**config.mk**
```make
export PLATFORM = ihp-sg13g2
export DESIGN_NAME = fast_cmd_arbiter
export DESIGN_NICKNAME = d
export VERILOG_FILES = /design/src/rtl/fast_cmd_pkg.sv /design/src/rtl/fc_l1a_fifo.sv /design/src/rtl/fast_cmd_arbiter.sv
export SDC_FILE = /design/constraint.sdc
export NUM_CORES = 1
export LEC_CHECK = 0
export ABC_AREA = 1
export ABC_CLOCK_PERIOD_IN_PS = 1900
export BUFFER_PORTS_ARGS = -buffer_cell sg13g2_buf_4
export CAP_MARGIN = 10
export CORE_ASPECT_RATIO = 0.6
export CORE_MARGIN = 20
export CORE_UTILIZATION = 55
export DETAILED_ROUTE_END_ITERATION = 10
export PLACE_DENSITY = 0.82
export SLEW_MARGIN = 20
export SYNTH_ARGS = -nofsm -noshare
export SYNTH_HDL_FRONTEND = slang
export SYNTH_SLANG_ARGS = --single-unit
```
**constraint.sdc**
```tcl
create_clock -name clk40 -period 1.9 [get_ports clk40]
set_clock_uncertainty 0.2 [all_clocks]
set_input_delay 0.095 -clock clk40 [delete_from_list [all_inputs] [get_ports clk40]]
set_output_delay 0.095 -clock clk40 [all_outputs]
set_load 0.02 [all_outputs]
```
**src/rtl/fast_cmd_pkg.sv**
```systemverilog
// Fast-command byte definitions and small helpers shared by the arbiter and its FIFO.
package fast_cmd_pkg;

  localparam logic [7:0] CMD_IDLE       = 8'hF0;
  localparam logic [7:0] CMD_LINK_RESET = 8'h33;
  localparam logic [7:0] CMD_BCR        = 8'h5A;
  localparam logic [7:0] CMD_STP        = 8'h55;
  localparam logic [7:0] CMD_L1ACR      = 8'h66;
  localparam logic [7:0] CMD_CHARGE_INJ = 8'h69;
  localparam logic [7:0] CMD_L1A        = 8'h96;
  localparam logic [7:0] CMD_L1A_BCR    = 8'h99;
  localparam logic [7:0] CMD_WS_START   = 8'hA5;
  localparam logic [7:0] CMD_WS_STOP    = 8'hAA;

  typedef enum logic [2:0] {
    SEL_IDLE,
    SEL_BCR,
    SEL_L1A_BCR,
    SEL_WS,
    SEL_L1A,
    SEL_SEQ
  } fcSel_t;

  // While triggers are held the sequencer must not be able to fake an L1A.
  function automatic logic [7:0] filterSeqCmd(input logic hold, input logic [7:0] cmd);
    logic [7:0] result;
    result = cmd;
    if (hold && cmd == CMD_L1A) result = CMD_IDLE;
    if (hold && cmd == CMD_L1A_BCR) result = CMD_BCR;
    return result;
  endfunction

  function automatic logic [15:0] satInc16(input logic [15:0] value);
    return (value == 16'hFFFF) ? value : value + 16'd1;
  endfunction

endpackage

```
**src/rtl/fc_l1a_fifo.sv**
```systemverilog
// Occupancy-counter queue of pending L1As; an L1A carries no payload, so only the count is kept.
module fc_l1a_fifo
  import fast_cmd_pkg::*;
#(
  parameter int DEPTH = 4
) (
  input  logic clk40,
  input  logic rst,
  input  logic push,
  input  logic pop,
  output logic full,
  output logic empty
);

  localparam int CW = $clog2(DEPTH + 1);

  logic [CW-1:0] count;

  assign full  = (count == CW'(DEPTH));
  assign empty = (count == '0);

  // A simultaneous push and pop leaves the level unchanged, even when full.
  always_ff @(posedge clk40) begin
    if (rst) begin
      count <= '0;
    end else if (push && pop && !empty) begin
      count <= count;
    end else if (push && !full) begin
      count <= count + CW'(1);
    end else if (pop && !empty) begin
      count <= count - CW'(1);
    end
  end

endmodule

```
**src/rtl/fast_cmd_arbiter.sv**
```systemverilog
// Fast-command arbiter: merges BCR, queued L1As, waveform-sampler and sequencer bytes into one BC-rate stream.
// Define FC_ARB_TRIG_RULE_EN to enforce the minimum idle gap between emitted L1As.
module fast_cmd_arbiter
  import fast_cmd_pkg::*;
#(
  parameter int ORBIT_LEN      = 3564,
  parameter int L1A_FIFO_DEPTH = 4
) (
  input  logic        clk40,
  input  logic        rst,
  input  logic        bcr_en,
  input  logic [11:0] bcr_offset,
  input  logic        l1a_req,
  input  logic        hold_l1a,
  input  logic [3:0]  l1a_min_gap,
  input  logic        ws_req,
  input  logic        ws_start,
  input  logic        seq_valid,
  input  logic [7:0]  seq_cmd,
  output logic        seq_ready,
  output logic [7:0]  fc_byte,
  output logic [11:0] bc_cnt,
  output logic [15:0] l1a_cnt,
  output logic [15:0] l1a_drop_cnt
);

  logic   bcrSlot;
  logic   pushReq;
  logic   wsNow;
  logic   wsPolNow;
  logic   gapOpen;
  logic   l1aEligible;
  logic   l1aTaken;
  logic   fifoPush;
  logic   fifoPop;
  logic   fifoFull;
  logic   fifoEmpty;
  logic   dropEvt;
  logic   wsPending;
  logic   wsPolarity;
  fcSel_t selSrc;
  logic [7:0] nextByte;

  always_ff @(posedge clk40) begin
    if (rst) begin
      bc_cnt <= '0;
    end else if (bc_cnt == 12'(ORBIT_LEN - 1)) begin
      bc_cnt <= '0;
    end else begin
      bc_cnt <= bc_cnt + 12'd1;
    end
  end

  assign bcrSlot = !rst && bcr_en && (32'(bcr_offset) < ORBIT_LEN) && (bc_cnt == bcr_offset);

  // A request arriving this cycle is already visible to arbitration, bypassing the queue.
  assign pushReq  = !rst && l1a_req && !hold_l1a;
  assign wsNow    = !rst && (wsPending || ws_req);
  assign wsPolNow = ws_req ? ws_start : wsPolarity;

`ifdef FC_ARB_TRIG_RULE_EN
  logic [3:0] gapCnt;

  always_ff @(posedge clk40) begin
    if (rst) begin
      gapCnt <= '0;
    end else if (l1aTaken) begin
      gapCnt <= l1a_min_gap;
    end else if (gapCnt != 4'd0) begin
      gapCnt <= gapCnt - 4'd1;
    end
  end

  assign gapOpen = (gapCnt == 4'd0);
`else
  logic unusedMinGap;
  assign unusedMinGap = ^l1a_min_gap;
  assign gapOpen      = 1'b1;
`endif

  assign l1aEligible = !rst && (!fifoEmpty || pushReq) && gapOpen;
  assign seq_ready   = !rst && !bcrSlot && !wsNow && !l1aEligible;

  always_comb begin
    selSrc = SEL_IDLE;
    if (bcrSlot) begin
      selSrc = l1aEligible ? SEL_L1A_BCR : SEL_BCR;
    end else if (wsNow) begin
      selSrc = SEL_WS;
    end else if (l1aEligible) begin
      selSrc = SEL_L1A;
    end else if (seq_valid && !rst) begin
      selSrc = SEL_SEQ;
    end
  end

  always_comb begin
    nextByte = CMD_IDLE;
    case (selSrc)
      SEL_BCR:     nextByte = CMD_BCR;
      SEL_L1A_BCR: nextByte = CMD_L1A_BCR;
      SEL_WS:      nextByte = wsPolNow ? CMD_WS_START : CMD_WS_STOP;
      SEL_L1A:     nextByte = CMD_L1A;
      SEL_SEQ:     nextByte = filterSeqCmd(hold_l1a, seq_cmd);
      default:     nextByte = CMD_IDLE;
    endcase
  end

  assign l1aTaken = (selSrc == SEL_L1A_BCR) || (selSrc == SEL_L1A);
  assign fifoPop  = l1aTaken && !fifoEmpty;
  assign fifoPush = pushReq && !(l1aTaken && fifoEmpty);
  assign dropEvt  = fifoPush && fifoFull && !fifoPop;

  fc_l1a_fifo #(
    .DEPTH(L1A_FIFO_DEPTH)
  ) l1aFifo (
    .clk40(clk40),
    .rst  (rst),
    .push (fifoPush),
    .pop  (fifoPop),
    .full (fifoFull),
    .empty(fifoEmpty)
  );

  // A request granted in its own cycle never lands in the pending flag.
  always_ff @(posedge clk40) begin
    if (rst) begin
      wsPending  <= 1'b0;
      wsPolarity <= 1'b0;
    end else if (ws_req) begin
      wsPending  <= (selSrc != SEL_WS);
      wsPolarity <= ws_start;
    end else if (selSrc == SEL_WS) begin
      wsPending <= 1'b0;
    end
  end

  always_ff @(posedge clk40) begin
    if (rst) begin
      fc_byte      <= CMD_IDLE;
      l1a_cnt      <= '0;
      l1a_drop_cnt <= '0;
    end else begin
      fc_byte <= nextByte;
      if (l1aTaken) l1a_cnt <= satInc16(l1a_cnt);
      if (dropEvt) l1a_drop_cnt <= satInc16(l1a_drop_cnt);
    end
  end

endmodule

```
Word-level counts from Yosys, hierarchy flattened
Index checks and enable logic that the tools add are counted.
{ "op_classes": {"n_addsub": 5, "magnitude_cmp": 1, "eq_ne": 13, "muxes": 14, "bitwise": 3, "reduce_logical": 41} }
{ "op_table": {"columns": ["cell", "n"], "rows": [
  ["case mux 8 bit (5 select lines)", 1],
  ["adder 16 x 1 -> 16 bit, second input constant", 2],
  ["equality test 16 bit, second input constant", 2],
  ["logical AND 1 bit", 22],
  ["two-way mux 3 bit", 6],
  ["equality test 8 bit, second input constant", 2],
  ["two-way mux 8 bit", 2],
  ["adder 12 x 1 -> 12 bit, second input constant", 1],
  ["equality test 12 bit", 1],
  ["equality test 12 bit, second input constant", 1],
  ["< comparator 12 bit, second input constant", 1],
  ["equality test 3 bit, second input constant", 3],
  ["logical NOT 1 bit", 9],
  ["equality test 3 x 2 -> 1 bit, second input constant", 2],
  ["AND reduction 2 bit", 3],
  ["two-way mux 4 bit", 1],
  ["nonzero test 2 bit", 2],
  ["adder 3 x 1 -> 3 bit, second input constant", 1],
  ["equality test 3 x 1 -> 1 bit, second input constant", 1],
  ["logical NOT 3 bit", 1],
  ["logical OR 1 bit", 3],
  ["two-way mux 1 bit", 3],
  ["inequality test 3 x 2 -> 1 bit, second input constant", 1],
  ["NOT 1 bit", 3],
  ["other kinds (3)", 3]
]} }
{ "totals": {"register_bits": 57, "input_bits": 32, "word_cells": 84} }

Longest topological paths before layout
Gate-level depths: netlist of run 1.
{ "depth": {"word_depth": 17, "depth_mapped": 19, "mapped_depth_nobuf": 19} }

Cells and area by module
From an unflattened synthesis of run 1, not the netlist that was laid out.
{ "unflattened": {"hier_cells": 488, "area_unflattened_um2": 6466.5} }
{ "modules_own_cells": {"columns": ["module", "instances", "cells_per_inst", "area_per_inst_um2"], "rows": [
  ["fast_cmd_arbiter", 1, 447, 5994.7],
  ["fc_l1a_fifo", 1, 41, 471.7]
]} }

Least setup slack after synthesis of run 1
Ideal clock, no wire load.
{ "synth_timing": {"kind": "flip-flop to flip-flop", "startpoint": "register l1a_cnt[0]", "endpoint": "register l1a_cnt[2]", "setup_ns": 0.121, "t_arrival_ns": 1.411, "t_required_ns": 1.579, "slack_ns": 0.168, "path_stages_with_launch": 13, "path_buffers": 1, "path_cell_list": "dfrbpq_1 nand2_2 nor2b_2 nand3_1 nor4_2 nand3_1 nor2_2 nand3_1 nand2_2 nand2_2 buf_8 a21oi_1 nor2b_1"} }
{ "synth_via": {"elab_chain_cells": 3, "elab_cells_between_ends": 4} }
{ "synth_lines": {"columns": ["item", "line_no", "rtl"], "rows": [
  ["start, declared", "fast_cmd_arbiter.sv:23", "output logic [15:0] l1a_cnt,"],
  ["start signal, assigned", "fast_cmd_arbiter.sv:145", "if (l1aTaken) l1a_cnt <= satInc16(l1a_cnt);"],
  ["branches (longest 3 deep; another with adder 16 x 1 -> 16 bit)", null, null]
]} }
Parallel ways; which one is timed is not known.
A chain may end at the register's enable or synchronous reset.

Worst setup path after layout of run 1
{ "layout_timing": {"startpoint": "register bc_cnt[1]", "endpoint": "register l1a_drop_cnt[11]"} }
{ "layout_via": {"elab_chain_cells": 11, "elab_cells_between_ends": 14} }
{ "layout_lines": {"columns": ["item", "line_no", "rtl"], "rows": [
  ["start, declared", "fast_cmd_arbiter.sv:22", "output logic [11:0] bc_cnt,"],
  ["start signal, assigned", "fast_cmd_arbiter.sv:50", "bc_cnt <= bc_cnt + 12'd1;"],
  ["equality test 12 bit *", "fast_cmd_arbiter.sv:54", "assign bcrSlot = !rst && bcr_en && (32'(bcr_offset) < ORBIT_LEN) && (bc_cnt == bcr_offset);"],
  ["logical AND 1 bit *", "fast_cmd_arbiter.sv:54", null],
  ["two-way mux 3 bit *", "fast_cmd_arbiter.sv:86", "if (bcrSlot) begin"],
  ["equality test 3 x 2 -> 1 bit / equality test 3 bit (equally long branches)", "fast_cmd_arbiter.sv:109", "assign l1aTaken = (selSrc == SEL_L1A_BCR) || (selSrc == SEL_L1A);"],
  ["logical OR 1 bit *", "fast_cmd_arbiter.sv:109", null],
  ["logical AND 1 bit", "fast_cmd_arbiter.sv:111", "assign fifoPush = pushReq && !(l1aTaken && fifoEmpty);"],
  ["logical NOT 1 bit", "fast_cmd_arbiter.sv:111", null],
  ["logical AND 1 bit", "fast_cmd_arbiter.sv:111", null],
  ["logical AND 1 bit", "fast_cmd_arbiter.sv:112", "assign dropEvt = fifoPush && fifoFull && !fifoPop;"],
  ["logical AND 1 bit *", "fast_cmd_arbiter.sv:112", null],
  ["AND reduction 2 bit (no line) *", null, null],
  ["end signal, assigned", "fast_cmd_arbiter.sv:146", "if (dropEvt) l1a_drop_cnt <= satInc16(l1a_drop_cnt);"],
  ["end, declared", "fast_cmd_arbiter.sv:24", "output logic [15:0] l1a_drop_cnt"]
]} }
Mark *: on every way between the ends. The rest lies on a longest branch, timed or not.

==> flow_summary.toml, run 1 <==
[outcome]
violations = "negative hold slack, max-fanout violations, negative setup slack"
run_status = "complete, but fails checks"

[logic_synthesis]
netlist_area_mm2 = 0.00600
yosys.area_share.simple = 0.370
synth_comb_area_leader = "simple AND/OR/NAND/NOR gates"
ys_seq_area_frac = 0.466
yosys-top-cells-area = "dfrbpq_1 47%, nand2_1 9.4%, nor2_1 8.7%, inv_1 5.0%, a21oi_1 4.8%"
synth_cell_types = 28
synth_top_area_frac = 0.466
synth_cells = 446
avgSynthCellArea_um2 = 13.4
muxShareOfSynthArea = 0
yosys_warnings = 1
synth-xor-area-share = 0.0121
synth-seq-cells = 57
synth-compound-area-share = 0.0762
synth_top_area_cell = "dfrbpq_1"

[critical_path]
path_class = "reg2reg"
worst_r2r_path_depth = 14
cp-end-kind = "flip-flop"
critPathRequiredTime_ns = 1.90
cp_max_fo = 7
cp-start-kind = "flip-flop"
cp.arrival_ns = 1.95

[timing]
tightest_slew_ns = 0.244
hold_ws_ns = -0.150
rsz0062_at_grt = "true"
setup_viol = 6
relSlewSlack = 0.903
fmax_mhz = 513
drv_fanout = 1
fin_ws_ns = -0.0499
drv_slew = 0
hold_viol = 4
fin_crit_sh = 1.03
layout_min_cycle_time_ns = 1.95

[grt]
grt_antenna_before_repair = 0
globalRouteOverflowTotal = 0
grt_max_degree = 17
grt_pass1_wl_um = 23500
grt_pass1_vias = 3608
grtUsageTotal = 0.0969

[die]
die_h_um = 121
start_util = 0.590
core_area_mm2 = 0.0102
io_pins = 85
die_area_mm2 = 0.0211
die_w_um = 175
row_count = 20
well_tap_count = 0

[placed_design]
dp_slack_ns = -0.0157
place_congestion = 0.530
dp.cells = 595
post-dp-hpwl_um = 10500
port_buffers = 80

[cells_and_area]
drive_gt1_frac = 0.280
final_common_cell = "buf_4"
final_cells = 678
final_nets = 705
antennaDiodeCount = 0
final_cell_mix = "81 x buf_4, 62 x nand2_1, 58 x nor2_1"
synthToLayoutAreaGrowth_pct = 49.8
n_fill_cell = 328

[clocking]
cts_tree = "done"
cts-root-buf = "buf_4"
postCtsHoldBufs = 22
cts-buffers-inserted = 17
insertion_delay_ns = 0.33
h-tree-depth = 4
cts.clk_slew.worst_paths_ns = 0.03
clock_sinks = 57
clock_path_buffers = 2

[pwr]
ir_drop_uv = 3870
leakagePower_nw = 157
p_per_area_mw_per_mm2 = 336

[routing]
wl_metal2_um = 8630
wl_per_cell_um = 24.2
drtIter0Drc = 291
firstDrtPassIters = 4
vias = 3864
ant_nets = 0
drt_wl_total_um = 16400
wl_metal3_um = 6840
vias_per_cell = 5.70
drc_errors = 0
dr_wl_metal4_um = 898

[job]
drv_cap = 0

[worst_hold_path]
min_path_cells = 4
min_path_type = "in2reg"
-- through the flow --
step	power [W]	utilization	setup TNS, ns	cell area (µm²)
after floorplan	0.00182	-	0	6400
after global placement	0.00191	0.749	0	7620
after detailed placement	0.00192	0.749	-0.0170	7620
after CTS	0.00296	0.836	-0.0118	8490
after global routing	0.00311	0.885	-2.08	8990
final	0.00302	0.885	-0.0773	8990
-- cell usage after synthesis --
library cell and n:
nand2_1 78, inv_1 55, xnor2_1 4, nor4_1 2
a21oi_1 32, and2_1 5, buf_1 4, nor3_1 27
nor2b_1 16, nand2b_1 13, nor2_2 4, nor2b_2 1
inv_2 6, dfrbpq_1 57, tiehi 1, a21oi_2 2
buf_4 2, nand3b_1 6, a22oi_1 1, xor2_1 1
nand4_1 9, nand3_1 22, buf_8 2, nor2_1 72
o21ai_1 14, nor4_2 1, nand2_2 7, nand2b_2 2
-- cell families after synthesis --
logic type	count (synthesis)
xor gates and xnor gates	5
DFF	57
other	1
AOI/OAI and AO/OA	49
and+or+nand+nor	265
buffers and inverters	69
-- final timing paths --
kind | slack, ns | end | start
setup / recovery | -0.05 | l1a_drop_cnt[11] | bc_cnt[1]
hold reg to reg | 0.10 | l1a_drop_cnt[13] | l1a_drop_cnt[13]
hold / removal | -0.15 | l1aFifo.count[2] | rst
setup reg to reg | -0.05 | l1a_drop_cnt[11] | bc_cnt[1]
-- power breakdown --
group / internal [W] / total [W] / switching [W]
Sequential: 0.00166 / 0.00167 / 0.0000144
Combinational: 0.000154 / 0.000322 / 0.000167
Clock: 0.000644 / 0.00103 / 0.000384
-- sequential cells by signal, indices dropped and copies added (netlist names) --
signal and count:
bc_cnt 12, fc_byte 8, l1aFifo.count 3, l1a_cnt 16
l1a_drop_cnt 16, wsPending 1, wsPolarity 1
-- layout make-up --
type                       instances  area [µm²]  area share
clock inverter                     7        38.1     0.00424
tie                               57         414      0.0460
sequential                        57        2820       0.313
clock buffer                      17         392      0.0436
timing repair buffer             160        2040       0.226
multi-input combinational        319        2930       0.326
inverter                          61         359      0.0400
-- critical path: stages (launching register included) --
cell,delay [ns]
dfrbpq_2,0.22
xor2_1,0.13
nor2_1,0.11
nand2_2,0.07
nor2_2,0.06
nand3_1,0.12
nand4_1,0.12
buf_1,0.10
nand3_1,0.14
a21oi_2,0.11
buf_8,0.11
inv_4,0.05
buf_1,0.08
o21ai_1,0.13
nor2_1,0.09
-- metal layers --
| metal | share of wire | global-route usage |
|---|---|---|
| Metal4 | 0.055 | 0.00334 |
| Metal2 | 0.53 | 0.248 |
| Metal5 | 0.0013 | 0 |
| Metal3 | 0.42 | 0.150 |
-- repair_timing --
item / 4_1_cts / 5_1_grt
pin swaps: 3 / 19
endpoints found under the setup margin: 11 / 43
setup buffers: 11 / 31
resized for setup: 2 / 72
hold endpoints to repair: 24 / 4
(Power assumes the default switching activity.)
==> inputs of run 2 (changes only) <==
CORE_UTILIZATION = 29   (was 55)
PLACE_DENSITY = unset   (was 0.82)
==> flow_summary.toml, run 2 (synthesis results as in run 1) <==
[critical_path]
crit_chain = "nand2_2, nor2b_2, nand3_1, nor4_2, nand3_1, nor2_2, nand3_1, nand2_2, nand2_2, buf_8, nand3b_1, nand2_1, a21oi_2"
cp-end-kind = "flip-flop"
path_buf_inv = 1
cp-start-kind = "flip-flop"
cp.arrival_ns = 1.82
path_class = "reg2reg"
critPathRequiredTime_ns = 1.87
worst_path_largest_cell_delay_ns = 0.20
cp_max_fo = 8
cp_top_family = "simple AND/OR/NAND/NOR gates"
critPathSlowestCell = "dfrbpq_2"

[grt]
grt_antenna_before_repair = 0
globalRouteOverflowTotal = 0
grt-busiest-layer = "Metal2"
grt_pass1_vias = 3553
use_metal2 = 0.131
gr-usage-metal3 = 0.102
grt_max_degree = 17
grtUsageTotal = 0.0576
grtUsagemetal4 = 0
grt_pass1_wl_um = 22700

[clocking]
cts_tree = "done"
clock_sinks = 57
clock_path_buffers = 2
h-tree-depth = 4
insertion_delay_ns = 0.29
cts-buffers-inserted = 17
cts.clk_slew.worst_paths_ns = 0.03
cts-root-buf = "buf_8"

[cells_and_area]
drive_gt1_frac = 0.262
final_nets = 702
antennaDiodeCount = 0
regArea_mm2 = 0.00281
final_common_cell = "buf_4"
multi_input_area_mm2 = 0.00288
final_cell_mix = "81 x buf_4, 63 x nand2_1, 61 x nor2_1"
n_fill_cell = 1198
synthToLayoutAreaGrowth_pct = 53.7
reg.largest.list = "l1a_cnt x16, l1a_drop_cnt x16, bc_cnt x12"

[placed_design]
port_buffers = 80
post-dp-hpwl_um = 11300
place_congestion = 0.509

[timing]
drv_fanout = 1
rsz0062_at_grt = "true"
fin_crit_sh = 0.973
setup_tns_ns = 0
hold_viol = 0
fmax_mhz = 541
setup_viol = 0
relSlewSlack = 0.899
layout_min_cycle_time_ns = 1.85
tightest_slew_ns = 0.254
drv_slew = 0
hold_ws_ns = 0.0179

[die]
well_tap_count = 0
die_h_um = 151
core_area_mm2 = 0.0196
die_area_mm2 = 0.0342
start_util = 0.306
io_pins = 85
row_count = 28
die_w_um = 226

[pwr]
ir_drop_uv = 5010
leakagePower_nw = 714
p_per_area_mw_per_mm2 = 404
p_seq_frac = 0.448
power_frac_comb = 0.080
p_sw_frac = 0.175
p_switching_w = 0.000654
clkPwrFrac = 0.472
p_int_w = 0.00307

[routing]
drtIter0Drc = 238
ant_nets = 0
vias = 3438
wl_per_cell_um = 21.9
drc_errors = 0
firstDrtPassIters = 4
vias_per_cell = 5.09
drt_wl_total_um = 14800

[outcome]
violations = "max-fanout violations"
run_status = "complete, but fails checks"

[job]
drv_cap = 0

[worst_hold_path]
min_path_type = "in2reg"
[run 2: cell count changes in the layout (fill, tap and decap cells not counted), sizes merged]
cell,before,now
dlygate4sd3,21,19
buf,156,155
[run 2: area by class of cell]
type	count	area share
sequential	57	0.304
clock buffer	17	0.0813
tie	57	0.0449
inverter	61	0.0386
timing repair buffer	157	0.214
multi-input combinational	319	0.312
clock inverter	7	0.00413
[run 2: repair_timing]
item,4_1_cts,5_1_grt
endpoints found under the setup margin,1,43
resized for setup,0,56
hold buffers,20,0
pin swaps,1,13
hold endpoints to repair,21,0
setup buffers,2,22
[run 2: worst paths after layout]
path	from	end	slack, ns	cells past startpoint
max	l1a_cnt[0]	l1a_cnt[7]	0.05	13
min	rst	fc_byte[6]	0.02	5
max reg2reg	l1a_cnt[0]	l1a_cnt[7]	0.05	13
min reg2reg	l1a_cnt[2]	l1a_cnt[2]	0.10	2
[run 2: routing by layer]
| layer | part of all wire | wire, µm |
|---|---|---|
| Metal2 | 0.51 | 7540 |
| Metal3 | 0.48 | 7040 |
| Metal4 | 0.012 | 181 |
| Metal5 | 0 | 0 |
[run 2: worst reg2reg max path, stage delays in order, from the launching register on]
cell      delay, ns
dfrbpq_2       0.20
nand2_2        0.07
nor2b_2        0.06
nand3_1        0.15
nor4_2         0.19
nand3_1        0.15
nor2_2         0.09
nand3_1        0.12
nand2_2        0.07
nand2_2        0.12
buf_8          0.12
nand3b_1       0.05
nand2_1        0.06
a21oi_2        0.06
[run 2: per-stage QoR]
step	setup slack [ns]	area, µm²	total power, W	std cells	util
2_1_floorplan	0.168	6400	0.00182	502	-
3_3_place_gp	0.0992	7730	0.00192	608	0.394
3_5_place_dp	0.0116	7730	0.00193	608	0.394
4_1_cts	0.0120	8860	0.00375	654	0.452
5_1_grt	-0.138	9220	0.00386	675	0.470
6_report	0.0520	9220	0.00373	675	0.470
[run 2: power by group through the flow]
| stage | Combinational, W | Sequential [W] | Clock [W] |
|---|---|---|---|
| 6_report | 0.000298 | 0.00167 | 0.00176 |
| 5_1_grt | 0.000330 | 0.00167 | 0.00185 |
| 4_1_cts | 0.000279 | 0.00167 | 0.00180 |
| 3_5_place_dp | 0.000248 | 0.00168 | 0 |
| 3_3_place_gp | 0.000243 | 0.00168 | 0 |
| 2_1_floorplan | 0.000128 | 0.00169 | 0 |
==> inputs of run 3 (changes only) <==
CORE_UTILIZATION = 25   (was 29)
==> flow_summary.toml, run 3 (synthesis results as in run 1) <==
[critical_path]
critPathSlowestCell = "dfrbpq_2"
regToRegSetupSlack_ns = 0.02
cp.arrival_ns = 1.85
r2r_start = "l1a_cnt[0]"
cp-start-kind = "flip-flop"
path_buf_inv = 1
worst_path_largest_cell_delay_ns = 0.20
critPathRequiredTime_ns = 1.87
r2r_end = "l1a_cnt[7]"
path_class = "reg2reg"
worst_r2r_path_depth = 13
cp_max_fo = 8
cp_top_family = "simple AND/OR/NAND/NOR gates"
crit_chain = "nand2_2, nor2b_2, nand3_1, nor4_2, nand3_1, nor2_2, nand3_1, nand2_2, nand2_2, buf_8, nand3b_1, nand2_1, a21oi_2"
cp-end-kind = "flip-flop"

[cells_and_area]
final_nets = 707
drive_gt1_frac = 0.241
synthToLayoutAreaGrowth_pct = 53.6
reg.largest.list = "l1a_cnt x16, l1a_drop_cnt x16, bc_cnt x12"
final_common_cell = "buf_4"
final_cell_mix = "78 x buf_4, 71 x nand2_1, 62 x nor2_1"
antennaDiodeCount = 0
final_util = 0.394

[routing]
drtIter0Drc = 111
wl_metal3_um = 7530
drc_errors = 0
dr_wl_metal4_um = 123
vias = 3431
firstDrtPassIters = 4
wl_per_cell_um = 21.8
ant_nets = 0
wl_metal2_um = 7200
drt_wl_total_um = 14800
vias_per_cell = 5.05

[pwr]
leakagePower_nw = 944
p_per_area_mw_per_mm2 = 406
ir_drop_uv = 7630

[clocking]
insertion_delay_ns = 0.30
cts_tree = "done"
h-tree-depth = 4
cts.clk_slew.worst_paths_ns = 0.03
cts-root-buf = "buf_8"
clock_sinks = 57
cts-buffers-inserted = 17
clock_path_buffers = 2

[die]
well_tap_count = 0
core_area_mm2 = 0.0234
start_util = 0.256
die_h_um = 160
die_w_um = 240
row_count = 31
io_pins = 85
die_area_mm2 = 0.0384

[worst_hold_path]
min-delay-start = "seq_valid"
min_path_cells = 7
min_to = "fc_byte[5]"
min_path_type = "in2reg"

[timing]
drv_slew = 0
setup_tns_ns = 0
relSlewSlack = 0.888
tightest_slew_ns = 0.281
layout_min_cycle_time_ns = 1.88
rsz0062_at_grt = "true"
setup_viol = 0
fmax_mhz = 532
fin_crit_sh = 0.989
drv_fanout = 1
hold_viol = 0

[grt]
grtUsageTotal = 0.0513
globalRouteOverflowTotal = 0
grt_antenna_before_repair = 0
grt_pass1_vias = 3575
grt_pass1_wl_um = 22400
grt_max_degree = 17

[placed_design]
place_congestion = 0.522
port_buffers = 80
post-dp-hpwl_um = 11500

[outcome]
run_status = "complete, but fails checks"
violations = "max-fanout violations"

[job]
drv_cap = 0
run 3: cell type report:
| class | count | area [µm²] |
|---|---|---|
| clock buffers | 17 | 749 |
| fillers | 1506 | 14200 |
| tie cells | 57 | 414 |
| repair buffers | 162 | 1990 |
| multi-input cells | 319 | 2860 |
| inverters | 61 | 354 |
| flip-flops and latches | 57 | 2810 |
| clock inverters | 7 | 38.1 |
run 3: report_power, final:
group	internal, W	switching, W
registers	0.00166	0.0000136
logic	0.000151	0.000157
clock network	0.00127	0.000494
run 3: routing by layer:
layer   track usage  vias up  part of all wire
Metal1            -     1880                 -
Metal2        0.107     1525              0.48
Metal3       0.0983       26              0.51
Metal4            0        0            0.0083
Metal5            0        -                 0
run 3: repair_timing:
action,in CTS,in global routing
setup endpoints to repair,2,35
gates resized for setup,2,49
pin swaps,2,11
hold endpoints to repair,16,0
hold buffers,15,0
setup buffers,1,33
run 3: tightest hold or removal path: cells and delay by family:
family | cells | cell delay [ns]
AND/OR/NAND/NOR | 3 | 0.18
buffers and inverters | 3 | 0.14
AO/OA/AOI/OAI | 1 | 0.07
run 3: worst max-delay path by stage:
stage | to | from | cells past startpoint | slack [ns]
finish | l1a_cnt[7] | l1a_cnt[0] | 13 | 0.02
global route | l1a_cnt[7] | l1a_cnt[0] | 13 | -0.16
CTS | l1a_drop_cnt[13] | l1a_drop_cnt[1] | 19 | 0.0008
detailed placement | l1a_drop_cnt[7] | l1a_drop_cnt[1] | 19 | -0.003
global placement | l1a_drop_cnt[5] | bc_cnt[9] | 14 | 0.005
floorplan | l1a_cnt[2] | l1a_cnt[0] | 12 | 0.17
run 3: per-stage QoR:
stage | total power, W | worst slack, ns | cells | hold WS, ns | cell area [µm²]
2_1_floorplan | 0.00182 | 0.168 | 502 | 0.0234 | 6400
3_3_place_gp | 0.00193 | 0.00504 | 607 | 0.0952 | 7710
3_5_place_dp | 0.00193 | -0.00306 | 607 | 0.0945 | 7710
4_1_cts | 0.00374 | 0.000816 | 647 | 0.00344 | 8750
5_1_grt | 0.00387 | -0.157 | 680 | 0.0588 | 9210
6_report | 0.00374 | 0.0214 | 680 | 0.0363 | 9210
